[src/rtl/apple1_pkg.sv]
// Shared types and constants for the Apple-1 main RAM / host download path.
package apple1_pkg;

  localparam int         RAM_AW       = 13;
  localparam logic [2:0] RAM_BASE_MSB = 3'b000;

  typedef enum logic [1:0] {
    RUN       = 2'd0,
    HALT_WAIT = 2'd1,
    HALTED    = 2'd2,
    RESUME    = 2'd3
  } halt_state_t;

endpackage

[src/rtl/dma_fifo.sv]
// Registered sync FIFO; a pushed word reaches the head one cycle later.
// Pushes while full and pops while empty are ignored; full/empty come straight from registered pointers.
module dma_fifo #(
  parameter int WIDTH = 21,
  parameter int DEPTH = 4
) (
  input  logic             clk,
  input  logic             rst_n,
  input  logic             push,
  input  logic [WIDTH-1:0] din,
  input  logic             pop,
  output logic             full,
  output logic             empty,
  output logic [WIDTH-1:0] head
);

  localparam int         PW      = $clog2(DEPTH);
  localparam logic [PW:0] PTR_ONE = (PW + 1)'(1);

  logic [WIDTH-1:0] mem [DEPTH];
  logic [PW:0]      wr_ptr;
  logic [PW:0]      rd_ptr;
  logic             push_ok;
  logic             pop_ok;

  assign push_ok = push & ~full;
  assign pop_ok  = pop & ~empty;

  // Extra pointer bit tells full from empty when the indices match.
  assign empty = (wr_ptr == rd_ptr);
  assign full  = (wr_ptr[PW] != rd_ptr[PW]) && (wr_ptr[PW-1:0] == rd_ptr[PW-1:0]);
  assign head  = mem[rd_ptr[PW-1:0]];

  always_ff @(posedge clk or negedge rst_n) begin
    if (!rst_n) begin
      wr_ptr <= '0;
      rd_ptr <= '0;
    end else begin
      if (push_ok) wr_ptr <= wr_ptr + PTR_ONE;
      if (pop_ok)  rd_ptr <= rd_ptr + PTR_ONE;
    end
  end

  always_ff @(posedge clk) begin
    if (push_ok) mem[wr_ptr[PW-1:0]] <= din;
  end

endmodule

[src/rtl/ram_dma_arbiter.sv]
// Shares main RAM between the 6502 and buffered host writes; DMA uses the slot after each CPU clken, or every cycle while halted.
// Write lands one cycle after the push at the earliest; host_ready drops when the FIFO is full.
module ram_dma_arbiter #(
  parameter int FIFO_DEPTH = 4,
  parameter int RAM_AW     = 13
) (
  input  logic              clk14,
  input  logic              rst_n,
  input  logic              cpu_clken_i,
  output logic              cpu_clken_o,
  input  logic [15:0]       cpu_ab,
  input  logic              cpu_we,
  input  logic [7:0]        cpu_dbo,
  output logic [RAM_AW-1:0] ram_addr,
  output logic              ram_we,
  output logic [7:0]        ram_din,
  input  logic              host_valid,
  input  logic [RAM_AW-1:0] host_addr,
  input  logic [7:0]        host_data,
  output logic              host_ready,
  input  logic              host_halt_req,
  output logic              cpu_halted,
  output logic              dma_busy,
  output logic [15:0]       dma_count,
  input  logic              dma_count_clr
);

  import apple1_pkg::*;

  typedef struct packed {
    logic [RAM_AW-1:0] addr;
    logic [7:0]        data;
  } dma_entry_t;

  halt_state_t state_q;
  halt_state_t state_d;
  dma_entry_t  push_ent;
  dma_entry_t  head_ent;
  logic        clken_d;
  logic        fifo_full;
  logic        fifo_empty;
  logic        push;
  logic        grant;
  logic        clken_pass;
  logic        slot_ok;
  logic        halted;
  logic        ram_cs;
  logic [15:0] dma_count_q;

  assign push_ent   = '{addr: host_addr, data: host_data};
  assign host_ready = rst_n & ~fifo_full;
  assign push       = host_valid & host_ready;
  assign grant      = ~fifo_empty & slot_ok;
  assign ram_cs     = (cpu_ab[15:13] == RAM_BASE_MSB);

  dma_fifo #(
    .WIDTH (RAM_AW + 8),
    .DEPTH (FIFO_DEPTH)
  ) u_fifo (
    .clk   (clk14),
    .rst_n (rst_n),
    .push  (push),
    .din   (push_ent),
    .pop   (grant),
    .full  (fifo_full),
    .empty (fifo_empty),
    .head  (head_ent)
  );

  always_ff @(posedge clk14 or negedge rst_n) begin
    if (!rst_n) begin
      state_q <= RUN;
      clken_d <= 1'b0;
    end else begin
      state_q <= state_d;
      clken_d <= cpu_clken_i;
    end
  end

  always_comb begin
    state_d = state_q;
    case (state_q)
      RUN:       if (host_halt_req) state_d = HALT_WAIT;
      // The clken that moves us to HALTED still reaches the CPU, so it stops between cycles.
      HALT_WAIT: begin
        if (!host_halt_req)   state_d = RUN;
        else if (cpu_clken_i) state_d = HALTED;
      end
      HALTED:    if (!host_halt_req && fifo_empty) state_d = RESUME;
      RESUME:    state_d = RUN;
      default:   state_d = RUN;
    endcase
  end

  always_comb begin
    clken_pass = 1'b0;
    slot_ok    = 1'b0;
    halted     = 1'b0;
    case (state_q)
      RUN, HALT_WAIT: begin
        clken_pass = 1'b1;
        slot_ok    = clken_d;
      end
      HALTED: begin
        slot_ok = 1'b1;
        halted  = 1'b1;
      end
      // RESUME keeps the CPU address on the port so the next read sees fresh data.
      default: ;
    endcase
  end

  assign cpu_clken_o = rst_n & clken_pass & cpu_clken_i;
  assign cpu_halted  = halted;
  assign dma_busy    = ~fifo_empty;

  always_comb begin
    if (grant) begin
      ram_addr = head_ent.addr;
      ram_din  = head_ent.data;
      ram_we   = 1'b1;
    end else begin
      ram_addr = cpu_ab[RAM_AW-1:0];
      ram_din  = cpu_dbo;
      ram_we   = cpu_we & ram_cs & cpu_clken_o;
    end
  end

  always_ff @(posedge clk14 or negedge rst_n) begin
    if (!rst_n) begin
      dma_count_q <= '0;
    end else if (dma_count_clr) begin
      dma_count_q <= grant ? 16'd1 : 16'd0;
    end else if (grant) begin
      dma_count_q <= dma_count_q + 16'd1;
    end
  end

  assign dma_count = dma_count_q;

endmodule

[config.mk]
export PLATFORM = asap7
export DESIGN_NAME = ram_dma_arbiter
export DESIGN_NICKNAME = d
export VERILOG_FILES = /design/src/rtl/apple1_pkg.sv /design/src/rtl/dma_fifo.sv /design/src/rtl/ram_dma_arbiter.sv
export SDC_FILE = /design/constraint.sdc
export NUM_CORES = 1
export LEC_CHECK = 0
export ABC_AREA = 1
export BUFFER_PORTS_ARGS = -buffer_cell BUFx2_ASAP7_75t_R
export CORE_MARGIN = 1.5
export CORE_UTILIZATION = 55
export CORNER = TC
export DETAILED_ROUTE_END_ITERATION = 16
export PLACE_DENSITY = 0.8
export SETUP_SLACK_MARGIN = 50.0
export SYNTH_ARGS = -nofsm -noshare
export SYNTH_HDL_FRONTEND = slang
export SYNTH_SLANG_ARGS = --single-unit
[constraint.sdc]
# times in ps, capacitances in fF
create_clock -name clk14 -period 290 [get_ports clk14]
set_input_delay 29 -clock clk14 [delete_from_list [all_inputs] [get_ports clk14]]
set_output_delay 29 -clock clk14 [all_outputs]
set_load 1 [all_outputs]
### Word level (Yosys, flattened, before mapping)

Memories as Yosys holds them, arrays and structs flattened.
Cells that the tools add are included.

| word-level totals | value |
|---|---|
| input bits | 52 |
| output and inout bits | 42 |
| memories kept | 1 |
| RAM bits | 84 |
| word-level logic and storage cells | 53 |
| flip-flop bits (word level) | 25 |

Memories:

| name | words | bits a word | read ports | clocked after memory_dff | wr ports | line | text |
|---|---|---|---|---|---|---|---|
| u_fifo.mem | 4 | 21 | 1 | 0 | 1 | dma_fifo.sv:20 | `logic [WIDTH-1:0] mem [DEPTH];` |

| operators by class | value |
|---|---|
| equality and inequality tests | 9 |
| mux-type cells | 16 |
| bitwise operators | 11 |
| reductions and logical operators | 8 |
| $add $sub $neg | 3 |

Operator list:

| kind | count |
|---|---|
| $mux W16 | 2 |
| $add A16 B1 Y16 const B | 1 |
| $mux W13 | 1 |
| $and A1 B1 Y1 | 9 |
| $mux W2 | 4 |
| $mux W8 | 1 |
| $pmux W2 S4 | 1 |
| $add A3 B1 Y3 const B | 2 |
| $mux W1 | 6 |
| $eq A2 B2 Y1 const B | 2 |
| $ne A2 B2 Y1 const B | 2 |
| $eq A3 B3 Y1 | 1 |
| $logic_not A3 Y1 | 1 |
| $ne A3 B3 Y1 const B | 1 |
| $reduce_and A3 Y1 | 1 |
| $eq A2 B1 Y1 const B | 1 |
| $eq A2 B2 Y1 | 1 |
| $logic_and A1 B1 Y1 | 2 |
| $logic_not A2 Y1 | 1 |
| $not A1 Y1 | 2 |
| $pmux W1 S2 | 1 |
| $reduce_bool A2 Y1 | 1 |
| $reduce_or A2 Y1 | 1 |
| $logic_not A1 Y1 | 1 |
| $ne A1 B1 Y1 | 1 |

### Longest topological paths before layout

Gate-level depths: netlist of the first run.

| logic depth | value |
|---|---|
| word-level depth | 8 |
| depth in mapped cells | 9 |
| depth with buffers taken out | 8 |

### By module

From an unflattened synthesis of the first run, not the netlist that was laid out.

| second synthesis, totals | value |
|---|---|
| cell total of the unflattened synthesis | 816 |
| area, all modules | 104.495 um2 |

By module, submodules not included:

| module | instances | seq. area each (um2) | cells each | area each (um2) |
|---|---|---|---|---|
| dma_fifo | 1 | 26.769 | 624 | 81.765 |
| ram_dma_arbiter | 1 | 7.203 | 192 | 22.730 |

### Least setup slack after synthesis of the first run

Ideal clock, no wire load.

| timing path | value |
|---|---|
| path type | flip-flop to output port |
| start | register state_q[1] |
| end | output port ram_addr[0] |
| slack | 14.3 ps |
| arrival | 246.7 ps |
| path buffers | 1 |
| stages on the path, launching flop included | 8 |
| required time | 261.0 ps |
| path through | DFFASRHQNx1 -> NOR2x1 -> AOI21x1 -> INVx1 -> OAI21x1 -> BUFx2 -> AOI21x1 -> AO21x1 |

| between the ends | value |
|---|---|
| cells in the longest elaborated chain, start to end | 5 |
| elaborated cells on any way between the ends | 7 |
| those cells by class | eq/ne: 2; mux: 2; bitwise: 1; reduce/logical: 2 |

Ends and longest elaborated chain:

| element | line | text |
|---|---|---|
| start, declared | ram_dma_arbiter.sv:35 | `halt_state_t state_q;` |
| start signal, assigned | ram_dma_arbiter.sv:75 | `state_q <= state_d;` |
| $eq A2 B1 Y1 / $logic_not A2 Y1 (equally long branches) | ram_dma_arbiter.sv:99 | `case (state_q)` |
| $reduce_or A2 Y1 | ram_dma_arbiter.sv:99 |  |
| $pmux W1 S2 * | ram_dma_arbiter.sv:99 |  |
| $and A1 B1 Y1 * | ram_dma_arbiter.sv:53 | `assign grant = ~fifo_empty & slot_ok;` |
| $mux W13 * | ram_dma_arbiter.sv:118 | `if (grant) begin` |
| end, declared | ram_dma_arbiter.sv:14 | `output logic [RAM_AW-1:0] ram_addr,` |

Mark *: on every way between the ends. The rest lies on a longest branch, timed or not.

### Worst setup path in the final report of the first run

| timing path | value |
|---|---|
| start | register u_fifo.rd_ptr[0] |
| end | output port ram_addr[10] |

| between the ends | value |
|---|---|
| cells in the longest elaborated chain, start to end | 4 |
| elaborated cells on any way between the ends | 5 |
| those cells by class | eq/ne: 1; mux: 1; bitwise: 2; memory: 1 |

Ends and longest elaborated chain:

| element | line | text |
|---|---|---|
| start, declared | dma_fifo.sv:22 | `logic [PW:0] rd_ptr;` |
| start signal, assigned | dma_fifo.sv:40 | `if (pop_ok) rd_ptr <= rd_ptr + PTR_ONE;` |
| $eq A3 B3 Y1 | dma_fifo.sv:30 | `assign empty = (wr_ptr == rd_ptr);` |
| $not A1 Y1 | ram_dma_arbiter.sv:53 |  |
| $and A1 B1 Y1 | ram_dma_arbiter.sv:53 |  |
| $mux W13 * | ram_dma_arbiter.sv:118 |  |

Marks and branches as above.

==> reports/metrics.sh, run 1 <==
OUTCOME='complete, but fails checks'
FAILED_CHECKS='negative setup slack'
VDD.IR_DROP.WORST_V=0.0102
FP.DIEH_UM=16.7
PLACEMENT.CELL_AREA_UM2=114
PATH_MAX_FANOUT=8
DRIVE_GT1_FRAC=0.368
CRIT_CHAIN='BUFx3 > XNOR2x1 > NAND2x1 > OAI21x1 > BUFx6f > BUFx12f > AO21x1 > BUFx3'
FLOORPLAN.IO_PINS=94
HOLD_WS_PS=2.70
FMAX_GHz=2.82
INITIAL_CORE_UTIL=0.560
ANTENNA_CELLS_INSERTED=0
SYN_TO_FINAL_GROWTH_PCT=32.2
SYNTH_AREA_LEADERS='DFFHQNx1 (24%), NAND3x1 (13%), OAI21x1 (11%)'
CP_SLOWEST_CELL='DFFASRHQNx1'
GRT_FIRST_PASS_WIRELENGTH_MM=3.73
VIAS_IN_THE_FIRST_GLOBAL_ROUTE=7096
SYNTHESIS.YOSYS.WARNINGS=1
ARRIVAL_PS=325
PLACEMENTROWS=50
WORST_SKEW_PAIR.LATE_LATENCY_PS=68
M4_ROUTED_WL_UM=307
MAXSLEWVIOLCOUNT=0
LAST_WEIGHTED_CONGESTION_VALUE_OF_THE_ROUTABILITY_DRIVEN_PLACER=0.555
CTS_BUFFERS=9
SYNTH.YOSYS.SEQ_AREA_SHARE=0.328
WORST_PIN_SLEW_PS=127
REGISTER_AREA_UM2=34.0
DIE_OUTLINE_AREA_UM2=280
FINALWIRELENGTH_MM=2.56
SYNTH_AREA_PER_CELL_UM2=0.129
LAYOUT_WORST_PATH_CYCLE_SHARE=1.22
FINAL_COMMON_CELL='INVx1'
HOLDCRITPATHCLASS='primary input to register'
DRT_ITER0_MARKERS=167
CP.REQUIRED_PS=261
FINALCRITICALPERIOD_PS=354
MULTIINPUTGATEAREA_UM2=64.2
HOLD_SP='host_halt_req'
DRT-VIAS-PER-INSTANCE=7.07
SETUP_VIOLATING_ENDPOINT_COUNT_IN_THE_FINAL_REPORT=130
STARTPOINT='u_fifo.rd_ptr[0]$_DFFE_PN0P_'
POST-ROUTE-CELL-AREA_UM2=137
FIRSTDRTPASSITERS=4
DETAILED_PLACE_HPWL_MM=1.45
POST_SYNTH_INST_COUNT=803
ROUTE.ANTENNA.REMAINING_NETS=0
GRT_REMAINING_OVERFLOW=0
FINAL_CELL_MIX='INVx1 (119), OAI21x1 (99), BUFx2 (98)'
ROUTE.DETAILED.DRC=0
WORSTSETUPPATHTYPE='register to primary output'
GRT_SETUP_UNREPAIRED='yes'
WL_M2_UM=835
FILLCELLCOUNT=721
WORST_CLOCK_SKEW_PS=4.97
FP.COREAREA_UM2=185
CRIT_PATH_MAX_INCR_DELAY_PS=68
REG2REG_FROM='u_fifo.rd_ptr[0]$_DFFE_PN0P_'
TIMING.CRITICAL_PATH.TO_TYPE='primary output'
CLKSLEWWORSTSETUPHOLDPATHS_PS=30
CTS-HTREE-LEVELS=3
CRITICAL_PATH.TOP_DELAY_FAMILY='buffers and inverters'
POST_SYNTH_INSTANCE_AREA_UM2=104
SYNTH.TOP_CELL.AREA_SHARE=0.236
POSTLAYOUTSETUPSLACKWORST_PS=-64.0
CLOCK_TREE_FROM_TRITONCTS='done'
TIMING.CRITICAL_PATH.FROM_TYPE='register'
FIN_UTIL=0.741
ROUTEDWLPERCELL_UM=2.30
TOTALPOWERFINAL_mW=3.40
YOSYS.AREA.TOP_TYPE='DFFHQNx1'
WORST-PATH-BUF-INV=4
VIAS=7880
DIE_WIDTH_UM=16.7
SYNTH_REGISTER_BITS=109
PLACE_WS_PS=-2.02
POWER.DENSITY_CELL_AREA_nW_PER_UM2=24800
FINAL_NETS=1061
CRITICAL_PATH.MOST_COMMON_CELL='BUFx3'
GRT_USE_TOTAL=0.103
CLOCK_TREE.ROOT_CELL='BUFx4'
CLOCK_SINK_COUNT=109
HOLD_VIOL=0
LEAKAGE_nW=116
M3WIRELENGTH_MM=1.32
PORTBUFFERS=93
CTSLONGESTPATHBUFFERS=2
CAP_VIOLATIONS=0
TIMING.SLEW.HEADROOM=0.603
SYNTH_CELL_TYPE_COUNT=28
GRT_MAX_DEGREE=26
cell type report:
| class | count | share of cell area |
|---|---|---|
| Clock buffer | 13 | 0.0104 |
| Timing Repair Buffer | 247 | 0.204 |
| Tie cell | 25 | 0.00797 |
| Clock inverter | 3 | 0.00159 |
| Inverter | 122 | 0.0392 |
| Multi-Input combinational cell | 495 | 0.468 |
| Tap cell | 100 | 0.0213 |
| Sequential cell | 109 | 0.248 |
report_power, final:
group	internal, mW	leakage (nW)	total, mW	switching [mW]
sequential	0.749	23.1	0.835	0.0862
clock	0.0910	1.95	0.243	0.152
combinational	1.04	91.1	2.32	1.29
total	1.88	116	3.40	1.52
worst reg2reg max path: stages (launching register included):
cell	delay (ps)
DFFASRHQNx1	68
BUFx3	26
XNOR2x1	20
NAND2x1	19
BUFx3	21
BUFx6f	16
BUFx6f	15
OAI21x1	10
NOR2x1	24
BUFx3	28
BUFx12f	21
BUFx12f	25
NAND3x2	19
NAND2x2	14
registers in the layout, summed over array words and instances (netlist names):
register       count
u_fifo.wr_ptr      3
dma_count         16
clken_d            1
state_q            2
u_fifo.rd_ptr      3
u_fifo.mem        84
routing by layer:
metal / vias up / track usage / share of wire
M1: 2898 / - / -
M4: 100 / 0.0197 / 0.12
M3: 574 / 0.217 / 0.51
M5: 0 / 0.0291 / 0.038
M7: - / 0 / 0
M2: 4308 / 0.233 / 0.33
M6: 0 / 0 / 0
Yosys cell counts:
master,n
AO21x1,71
INVx1,121
BUFx5,2
NAND2x1,82
AND3x1,4
NAND2x2,31
AND2x2,9
DFFASRHQNx1,25
OAI22x1,1
BUFx12f,3
OAI21x1,99
XOR2x2,5
BUFx2,58
TIEHIx1,1
INVx2,1
BUFx6f,2
BUFx4f,3
XOR2x1,2
XNOR2x1,2
NAND3x1,86
NOR3x1,5
XNOR2x2,3
NOR2x1,41
DFFHQNx1,84
AOI22x1,22
OA21x2,3
BUFx3,9
AOI21x1,28
final timing paths:
check	to	slack, ps	depth (start not counted)
max reg2reg	u_fifo.mem[2][9]$_DFFE_PP_	-48	13
min in group asynchronous	u_fifo.wr_ptr[2]$_DFFE_PN0P_	5	4
max	ram_addr[10]	-64	8
min reg2reg	u_fifo.mem[1][8]$_DFFE_PP_	62	3
min	state_q[0]$_DFFE_PN0P_	3	5
max in group asynchronous	dma_count[14]$_DFFE_PN0P_	256	3
stage by stage:
step | setup TNS, ps | cells
CTS | -2232 | 1089
detailed placement | -4.48 | 997
finish | -5316 | 1114
floorplan | 0 | 827
global route | -6388 | 1114
global placement | 0 | 997
logic make-up after synthesis:
group,synth area share
xor gates and xnor gates,0.0191
and+or+nand+nor,0.299
other,0.000422
AOI/OAI and AO/OA,0.238
buffers and inverters,0.116
DFF,0.328
repair_timing:
item / in CTS / in global routing
gates cloned: 17 / 5
setup buffers: 30 / 20
hold buffers: 29 / 0
pin swaps: 91 / 58
setup endpoints to repair: 130 / 133
gates resized for setup: 135 / 65
endpoints found under the hold margin: 115 / 0
(Power assumes the default switching activity.)
==> run 2, diff against run 1 <==
--- a/config.mk
+++ b/config.mk
@@ -7,7 +7,6 @@
 export LEC_CHECK = 0
 export ABC_AREA = 1
 export BUFFER_PORTS_ARGS = -buffer_cell BUFx2_ASAP7_75t_R
-export CORE_MARGIN = 1.5
 export CORE_UTILIZATION = 55
 export CORNER = TC
 export DETAILED_ROUTE_END_ITERATION = 16
==> run 2 against run 1 <==
  * The flow still finishes with violations (negative setup slack)
  * Routed wire length down 5.1%
  * Power fell by 3.0%
  * Setup slack about the same
  * Utilization down 2.1 points
  * Global-route usage increased by 1.5 points
  * Count of clock-buffer cells in the layout increased by 2
  * Via count fell by 2.6%
  * Non-clock buffer count shrank 11
  * Hold slack lost 0.61 ps
  * Sequential power hardly changed
  * Largest power group unchanged
  * Highest routed layer unchanged
==> reports/metrics.sh, run 2 (synthesis gave the netlist of run 1 again) <==
TIMING.CRITICAL_PATH.FROM_TYPE='register'
POSTLAYOUTSETUPSLACKWORST_PS=-64.1
CLOCK_TREE.ROOT_CELL='BUFx4'
POST-ROUTE-CELL-AREA_UM2=133
FMAX_GHz=2.82
GRT_MAX_DEGREE=25
VDD.IR_DROP.WORST_V=0.00768
FINAL_CELL_MIX='INVx1 (118), BUFx2 (102), OAI21x1 (99)'
OUTCOME='complete, but fails checks'
CRIT_CHAIN='INVx2 > NOR2x2 > AOI21x1 > INVx1 > OAI21x1 > BUFx6f > BUFx12f > AOI21x1 > AO21x1 > BUFx3'
PLACEMENT.CELL_AREA_UM2=114
CTS_BUFFERS=9
WORST_SKEW_PAIR.LATE_LATENCY_PS=69
WORST-PATH-BUF-INV=5
GRT_SETUP_UNREPAIRED='yes'
WORST_PIN_SLEW_PS=126
DRT_ITER0_MARKERS=132
TOTALPOWERFINAL_mW=3.30
FP.DIEH_UM=15.7
CLOCK_TREE_FROM_TRITONCTS='done'
ROUTE.ANTENNA.REMAINING_NETS=0
FINALCRITICALPERIOD_PS=354
CTS-HTREE-LEVELS=3
ARRIVAL_PS=325
ROUTEDWLPERCELL_UM=2.20
DIE_WIDTH_UM=15.7
LAST_WEIGHTED_CONGESTION_VALUE_OF_THE_ROUTABILITY_DRIVEN_PLACER=0.560
DRT-VIAS-PER-INSTANCE=6.96
SETUP_VIOLATING_ENDPOINT_COUNT_IN_THE_FINAL_REPORT=118
SYN_TO_FINAL_GROWTH_PCT=27.9
CLOCK_SINK_COUNT=109
GRT_REMAINING_OVERFLOW=0
POWER.SHARE.SWITCHING=0.444
PATH_MAX_FANOUT=8
PORTBUFFERS=93
CLKSLEWWORSTSETUPHOLDPATHS_PS=32
CP_SLOWEST_CELL='DFFASRHQNx1'
LARGEST_REGISTER_FFS=84
FINALWIRELENGTH_MM=2.43
FIRSTDRTPASSITERS=4
INTERNAL_POWER_mW=1.83
DRIVE_GT1_FRAC=0.341
FINAL_COMMON_CELL='INVx1'
POWER_FRAC_COMB=0.664
WORSTSETUPPATHTYPE='register to primary output'
FINAL_NETS=1050
ROUTE.DETAILED.DRC=0
POWER.DENSITY_CELL_AREA_nW_PER_UM2=24900
FP.COREAREA_UM2=184
PLACE_WS_PS=2.15
CP.REQUIRED_PS=261
GRT_FIRST_PASS_WIRELENGTH_MM=3.70
NETSWITCHINGPOWER_mW=1.46
LEAKAGE_nW=111
PLACEMENTROWS=50
INITIAL_CORE_UTIL=0.562
POWER.SEQUENTIAL.FRACTION=0.254
DIE_OUTLINE_AREA_UM2=247
LAYOUT_WORST_PATH_CYCLE_SHARE=1.22
CRITICAL_PATH.TOP_DELAY_FAMILY='buffers and inverters'
FAILED_CHECKS='negative setup slack'
P_CLK_FRAC=0.082
MAXSLEWVIOLCOUNT=0
CRITICAL_PATH.MOST_COMMON_CELL='AOI21x1'
GRT_USE_TOTAL=0.118
CAP_VIOLATIONS=0
VIAS_IN_THE_FIRST_GLOBAL_ROUTE=7355
ANTENNA_CELLS_INSERTED=0
VIAS=7672
HOLD_VIOL=0
DETAILED_PLACE_HPWL_MM=1.40
CRIT_PATH_MAX_INCR_DELAY_PS=67
CTSLONGESTPATHBUFFERS=2
TIMING.CRITICAL_PATH.TO_TYPE='primary output'
FLOORPLAN.IO_PINS=94
WORST_CLOCK_SKEW_PS=6.03
HOLDCRITPATHCLASS='primary input to register'
TIMING.SLEW.HEADROOM=0.605
[run 2: repair_timing]
item / in CTS / in global routing
setup buffers: 35 / 4
endpoints found under the setup margin: 131 / 132
endpoints found under the hold margin: 118 / 0
pin swaps: 99 / 22
gates cloned: 21 / 2
gates resized for setup: 130 / 32
hold buffers: 29 / 0
[run 2: metrics by stage]
| step | utilization | instances | hold slack (ps) | TNS (ps) |
|---|---|---|---|---|
| 6_report | 0.719 | 1103 | 2.08 | -3775 |
| 5_1_grt | 0.719 | 1103 | -0.298 | -4866 |
| 4_1_cts | 0.701 | 1097 | 1.17 | -2791 |
| 3_5_place_dp | 0.617 | 996 | 26.8 | 0 |
| 3_3_place_gp | 0.617 | 996 | 26.4 | 0 |
| 2_1_floorplan | - | 827 | 7.84 | 0 |
[run 2: cell type report]
cell class / instances / area (um^2)
fillers: 802 / 51.8
clock inverters: 1 / 0.102
inverters: 122 / 5.39
multi-input cells: 495 / 61.4
repair buffers: 236 / 25.9
clock buffers: 15 / 1.85
tie cells: 25 / 1.09
well taps: 100 / 2.92
flip-flops and latches: 109 / 34.0
[run 2: path summary, 6_finish.rpt]
| check | slack [ps] | cells past startpoint | end | from |
|---|---|---|---|---|
| setup reg to reg | -42 | 13 | u_fifo.mem[1][10]$_DFFE_PP_ | u_fifo.rd_ptr[0]$_DFFE_PN0P_ |
| min in group asynchronous | 5 | 3 | state_q[0]$_DFFE_PN0P_ | rst_n |
| max in group asynchronous | 251 | 3 | dma_count[8]$_DFFE_PN0P_ | rst_n |
| hold / removal | 2 | 5 | state_q[0]$_DFFE_PN0P_ | host_halt_req |
| hold reg to reg | 61 | 3 | u_fifo.mem[1][16]$_DFFE_PP_ | u_fifo.mem[1][16]$_DFFE_PP_ |
| setup / recovery | -64 | 10 | ram_din[7] | state_q[0]$_DFFE_PN0P_ |
[run 2: power by group through the flow]
stage               clock (mW)  sequential, mW  combinational (mW)
finish                   0.270           0.836                2.19
global route             0.283           0.846                2.27
CTS                      0.269           0.832                2.08
detailed placement           0           0.859                1.71
global placement             0           0.856                1.70
floorplan                    0           0.843                1.44
[run 2: routing by layer]
| layer | track usage | vias up | part of all wire | routed length (um) |
|---|---|---|---|---|
| M1 | - | 2891 | - | - |
| M2 | 0.262 | 4121 | 0.32 | 774 |
| M3 | 0.250 | 552 | 0.52 | 1260 |
| M4 | 0.0232 | 108 | 0.12 | 293 |
| M5 | 0.0390 | 0 | 0.043 | 104 |
| M6 | 0 | 0 | 0 | 0 |
| M7 | 0 | - | 0 | 0 |
[run 2: worst reg2reg max path, delay by kind of cell, from the launching register on]
family                    cells  stage delay, ps
buffers and inverters         7             149
AOI/OAI and AO/OA             2              31
and+or+nand+nor               3              47
xor gates and xnor gates      1              24
DFF                           1              67
==> run 3, diff against run 2 <==
--- a/config.mk
+++ b/config.mk
@@ -11,6 +11,7 @@
 export CORNER = TC
 export DETAILED_ROUTE_END_ITERATION = 16
 export PLACE_DENSITY = 0.8
+export RECOVER_POWER = 100
 export SETUP_SLACK_MARGIN = 50.0
 export SYNTH_ARGS = -nofsm -noshare
 export SYNTH_HDL_FRONTEND = slang
==> run 3 against run 2 <==
  * Count of clock-buffer cells in the layout unchanged
  * Register-to-register slack about the same
  * Critical endpoint unchanged
  * Routed wire length unchanged
  * First-iteration DRC count unchanged
  * Hold slack better by 0.12 ps
  * Combinational power about the same
  * The run still ends with negative setup slack unresolved
  * Sequential cell count unchanged
  * Non-clock buffer count unchanged
  * Sequential power about the same
  * Sequential share of layout area about the same
  * Clock power about the same
  * Largest cell class unchanged
==> reports/metrics.sh, run 3 (synthesis gave the netlist of run 1 again) <==
TIMING.CRITICAL_PATH.TO_TYPE='primary output'
FILLCELLCOUNT=803
CP_SLOWEST_CELL='DFFASRHQNx1'
CRIT_CHAIN='INVx2 > NOR2x2 > AOI21x1 > INVx1 > OAI21x1 > BUFx6f > BUFx12f > AOI21x1 > AO21x1 > BUFx3'
WORST-PATH-BUF-INV=5
CRITICAL_PATH.TOP_DELAY_FAMILY='buffers and inverters'
HOLD_VIOL=0
LAST_WEIGHTED_CONGESTION_VALUE_OF_THE_ROUTABILITY_DRIVEN_PLACER=0.560
REGISTER_AREA_UM2=34.0
ROUTE.DETAILED.DRC=0
OUTCOME='complete, but fails checks'
M4_ROUTED_WL_UM=294
VDD.IR_DROP.WORST_V=0.00768
FLOORPLAN.IO_PINS=94
LEAKAGE_nW=111
CLOCK_TREE_FROM_TRITONCTS='done'
CTS_BUFFERS=9
DRIVE_GT1_FRAC=0.341
WORSTSETUPPATHTYPE='register to primary output'
LAYOUT_WORST_PATH_CYCLE_SHARE=1.22
DIE_WIDTH_UM=15.7
FINAL_NETS=1050
GRT_MAX_DEGREE=25
TIMING.CRITICAL_PATH.FROM_TYPE='register'
WL_M2_UM=774
PORTBUFFERS=93
ROUTE.ANTENNA.REMAINING_NETS=0
CLOCK_TREE.ROOT_CELL='BUFx4'
CP.REQUIRED_PS=261
TIMING.SLEW.HEADROOM=0.605
POST-ROUTE-CELL-AREA_UM2=133
CRIT_PATH_MAX_INCR_DELAY_PS=67
FP.COREAREA_UM2=184
MAXSLEWVIOLCOUNT=0
FIRSTDRTPASSITERS=4
LARGEST_REGISTER_FFS=84
MULTIINPUTGATEAREA_UM2=61.4
PATH_MAX_FANOUT=8
CRITICAL_PATH.MOST_COMMON_CELL='AOI21x1'
WORST_SKEW_PAIR.LATE_LATENCY_PS=69
DRT_ITER0_MARKERS=132
SETUP_VIOLATING_ENDPOINT_COUNT_IN_THE_FINAL_REPORT=118
CLKSLEWWORSTSETUPHOLDPATHS_PS=32
GRT_REMAINING_OVERFLOW=0
CLOCK_SINK_COUNT=109
ROUTE.TOP_LAYER_USED='M5'
GRT_USE_TOTAL=0.118
ARRIVAL_PS=325
SYN_TO_FINAL_GROWTH_PCT=27.8
POSTLAYOUTSETUPSLACKWORST_PS=-64.0
CTSLONGESTPATHBUFFERS=2
ROUTEDWLPERCELL_UM=2.20
M3WIRELENGTH_MM=1.26
VIAS_IN_THE_FIRST_GLOBAL_ROUTE=7355
GRT_SETUP_UNREPAIRED='yes'
PLACEMENT.CELL_AREA_UM2=114
FIN_TNS_SETUP_PS=-3749
FINALWIRELENGTH_MM=2.43
PLACEMENTROWS=50
HOLDCRITPATHCLASS='primary input to register'
FP.DIEH_UM=15.7
PLACE_WS_PS=2.15
GRT_FIRST_PASS_WIRELENGTH_MM=3.70
DIE_OUTLINE_AREA_UM2=247
INITIAL_CORE_UTIL=0.562
ANTENNA_CELLS_INSERTED=0
CTS-HTREE-LEVELS=3
FMAX_GHz=2.83
WORST_CLOCK_SKEW_PS=5.80
FINAL_COMMON_CELL='INVx1'
POWER.DENSITY_CELL_AREA_nW_PER_UM2=24900
DRT-VIAS-PER-INSTANCE=6.96
FAILED_CHECKS='negative setup slack'
CAP_VIOLATIONS=0
FINALCRITICALPERIOD_PS=354
VIAS=7672
DETAILED_PLACE_HPWL_MM=1.40
FINAL_CELL_MIX='INVx1 (118), BUFx2 (105), OAI21x1 (99)'
WORST_PIN_SLEW_PS=126
==> run 3: cell count changes in the layout (fill, tap and decap cells not counted) <==
cell | previous run | this run
BUFx2 | 102 | 105
BUFx3 | 70 | 67
==> run 3: final cells by class <==
type | instances | area share
Inverter | 122 | 0.0407
Clock inverter | 1 | 0.000770
Sequential cell | 109 | 0.256
Clock buffer | 15 | 0.0140
Timing Repair Buffer | 236 | 0.195
Multi-Input combinational cell | 495 | 0.463
Tie cell | 25 | 0.00825
Tap cell | 100 | 0.0220
==> run 3: power breakdown <==
| group | total (mW) | internal, mW | switching (mW) |
|---|---|---|---|
| Combinational | 2.19 | 0.966 | 1.22 |
| Clock | 0.270 | 0.120 | 0.150 |
| Sequential | 0.836 | 0.749 | 0.0873 |
| Total | 3.30 | 1.83 | 1.46 |
==> run 3: tightest hold or removal path, stage by stage <==
cell and delay, ps:
BUFx2 13, BUFx2 17, INVx1 10, AOI21x1 12
OAI22x1 8
==> run 3: what timing repair did <==
item | CTS | global route
pin swaps | 99 | 22
hold buffers | 29 | 0
setup buffers | 35 | 4
endpoints found under the setup margin | 131 | 132
resized for setup | 130 | 32
endpoints found under the hold margin | 118 | 0
cloned | 21 | 2
==> run 3: routing by layer <==
metal / track usage / vias up
M5: 0.0390 / 0
M3: 0.250 / 554
M4: 0.0232 / 108
M1: - / 2891
M7: 0 / -
M6: 0 / 0
M2: 0.262 / 4119
==> run 3: path summary, 6_finish.rpt <==
path	slack [ps]	to	from	cells past startpoint
setup / recovery	-64	ram_din[7]	state_q[0]$_DFFE_PN0P_	10
hold / removal	2	state_q[0]$_DFFE_PN0P_	host_halt_req	5
setup reg to reg	-42	u_fifo.mem[1][10]$_DFFE_PP_	u_fifo.rd_ptr[0]$_DFFE_PN0P_	13
hold reg to reg	61	u_fifo.mem[1][16]$_DFFE_PP_	u_fifo.mem[1][16]$_DFFE_PP_	3
max in group asynchronous	237	dma_count[8]$_DFFE_PN0P_	rst_n	3
min in group asynchronous	9	u_fifo.rd_ptr[2]$_DFFE_PN0P_	rst_n	4
==> run 3: stage by stage <==
stage                     hold WS, ps  total power [mW]  instances  utilization
after global routing           -0.298              3.40       1103        0.719
after floorplan                  7.84              2.28        827            -
final                            2.20              3.30       1103        0.719
after detailed placement         26.8              2.57        996        0.617
after global placement           26.4              2.55        996        0.617
after CTS                        1.17              3.18       1097        0.701
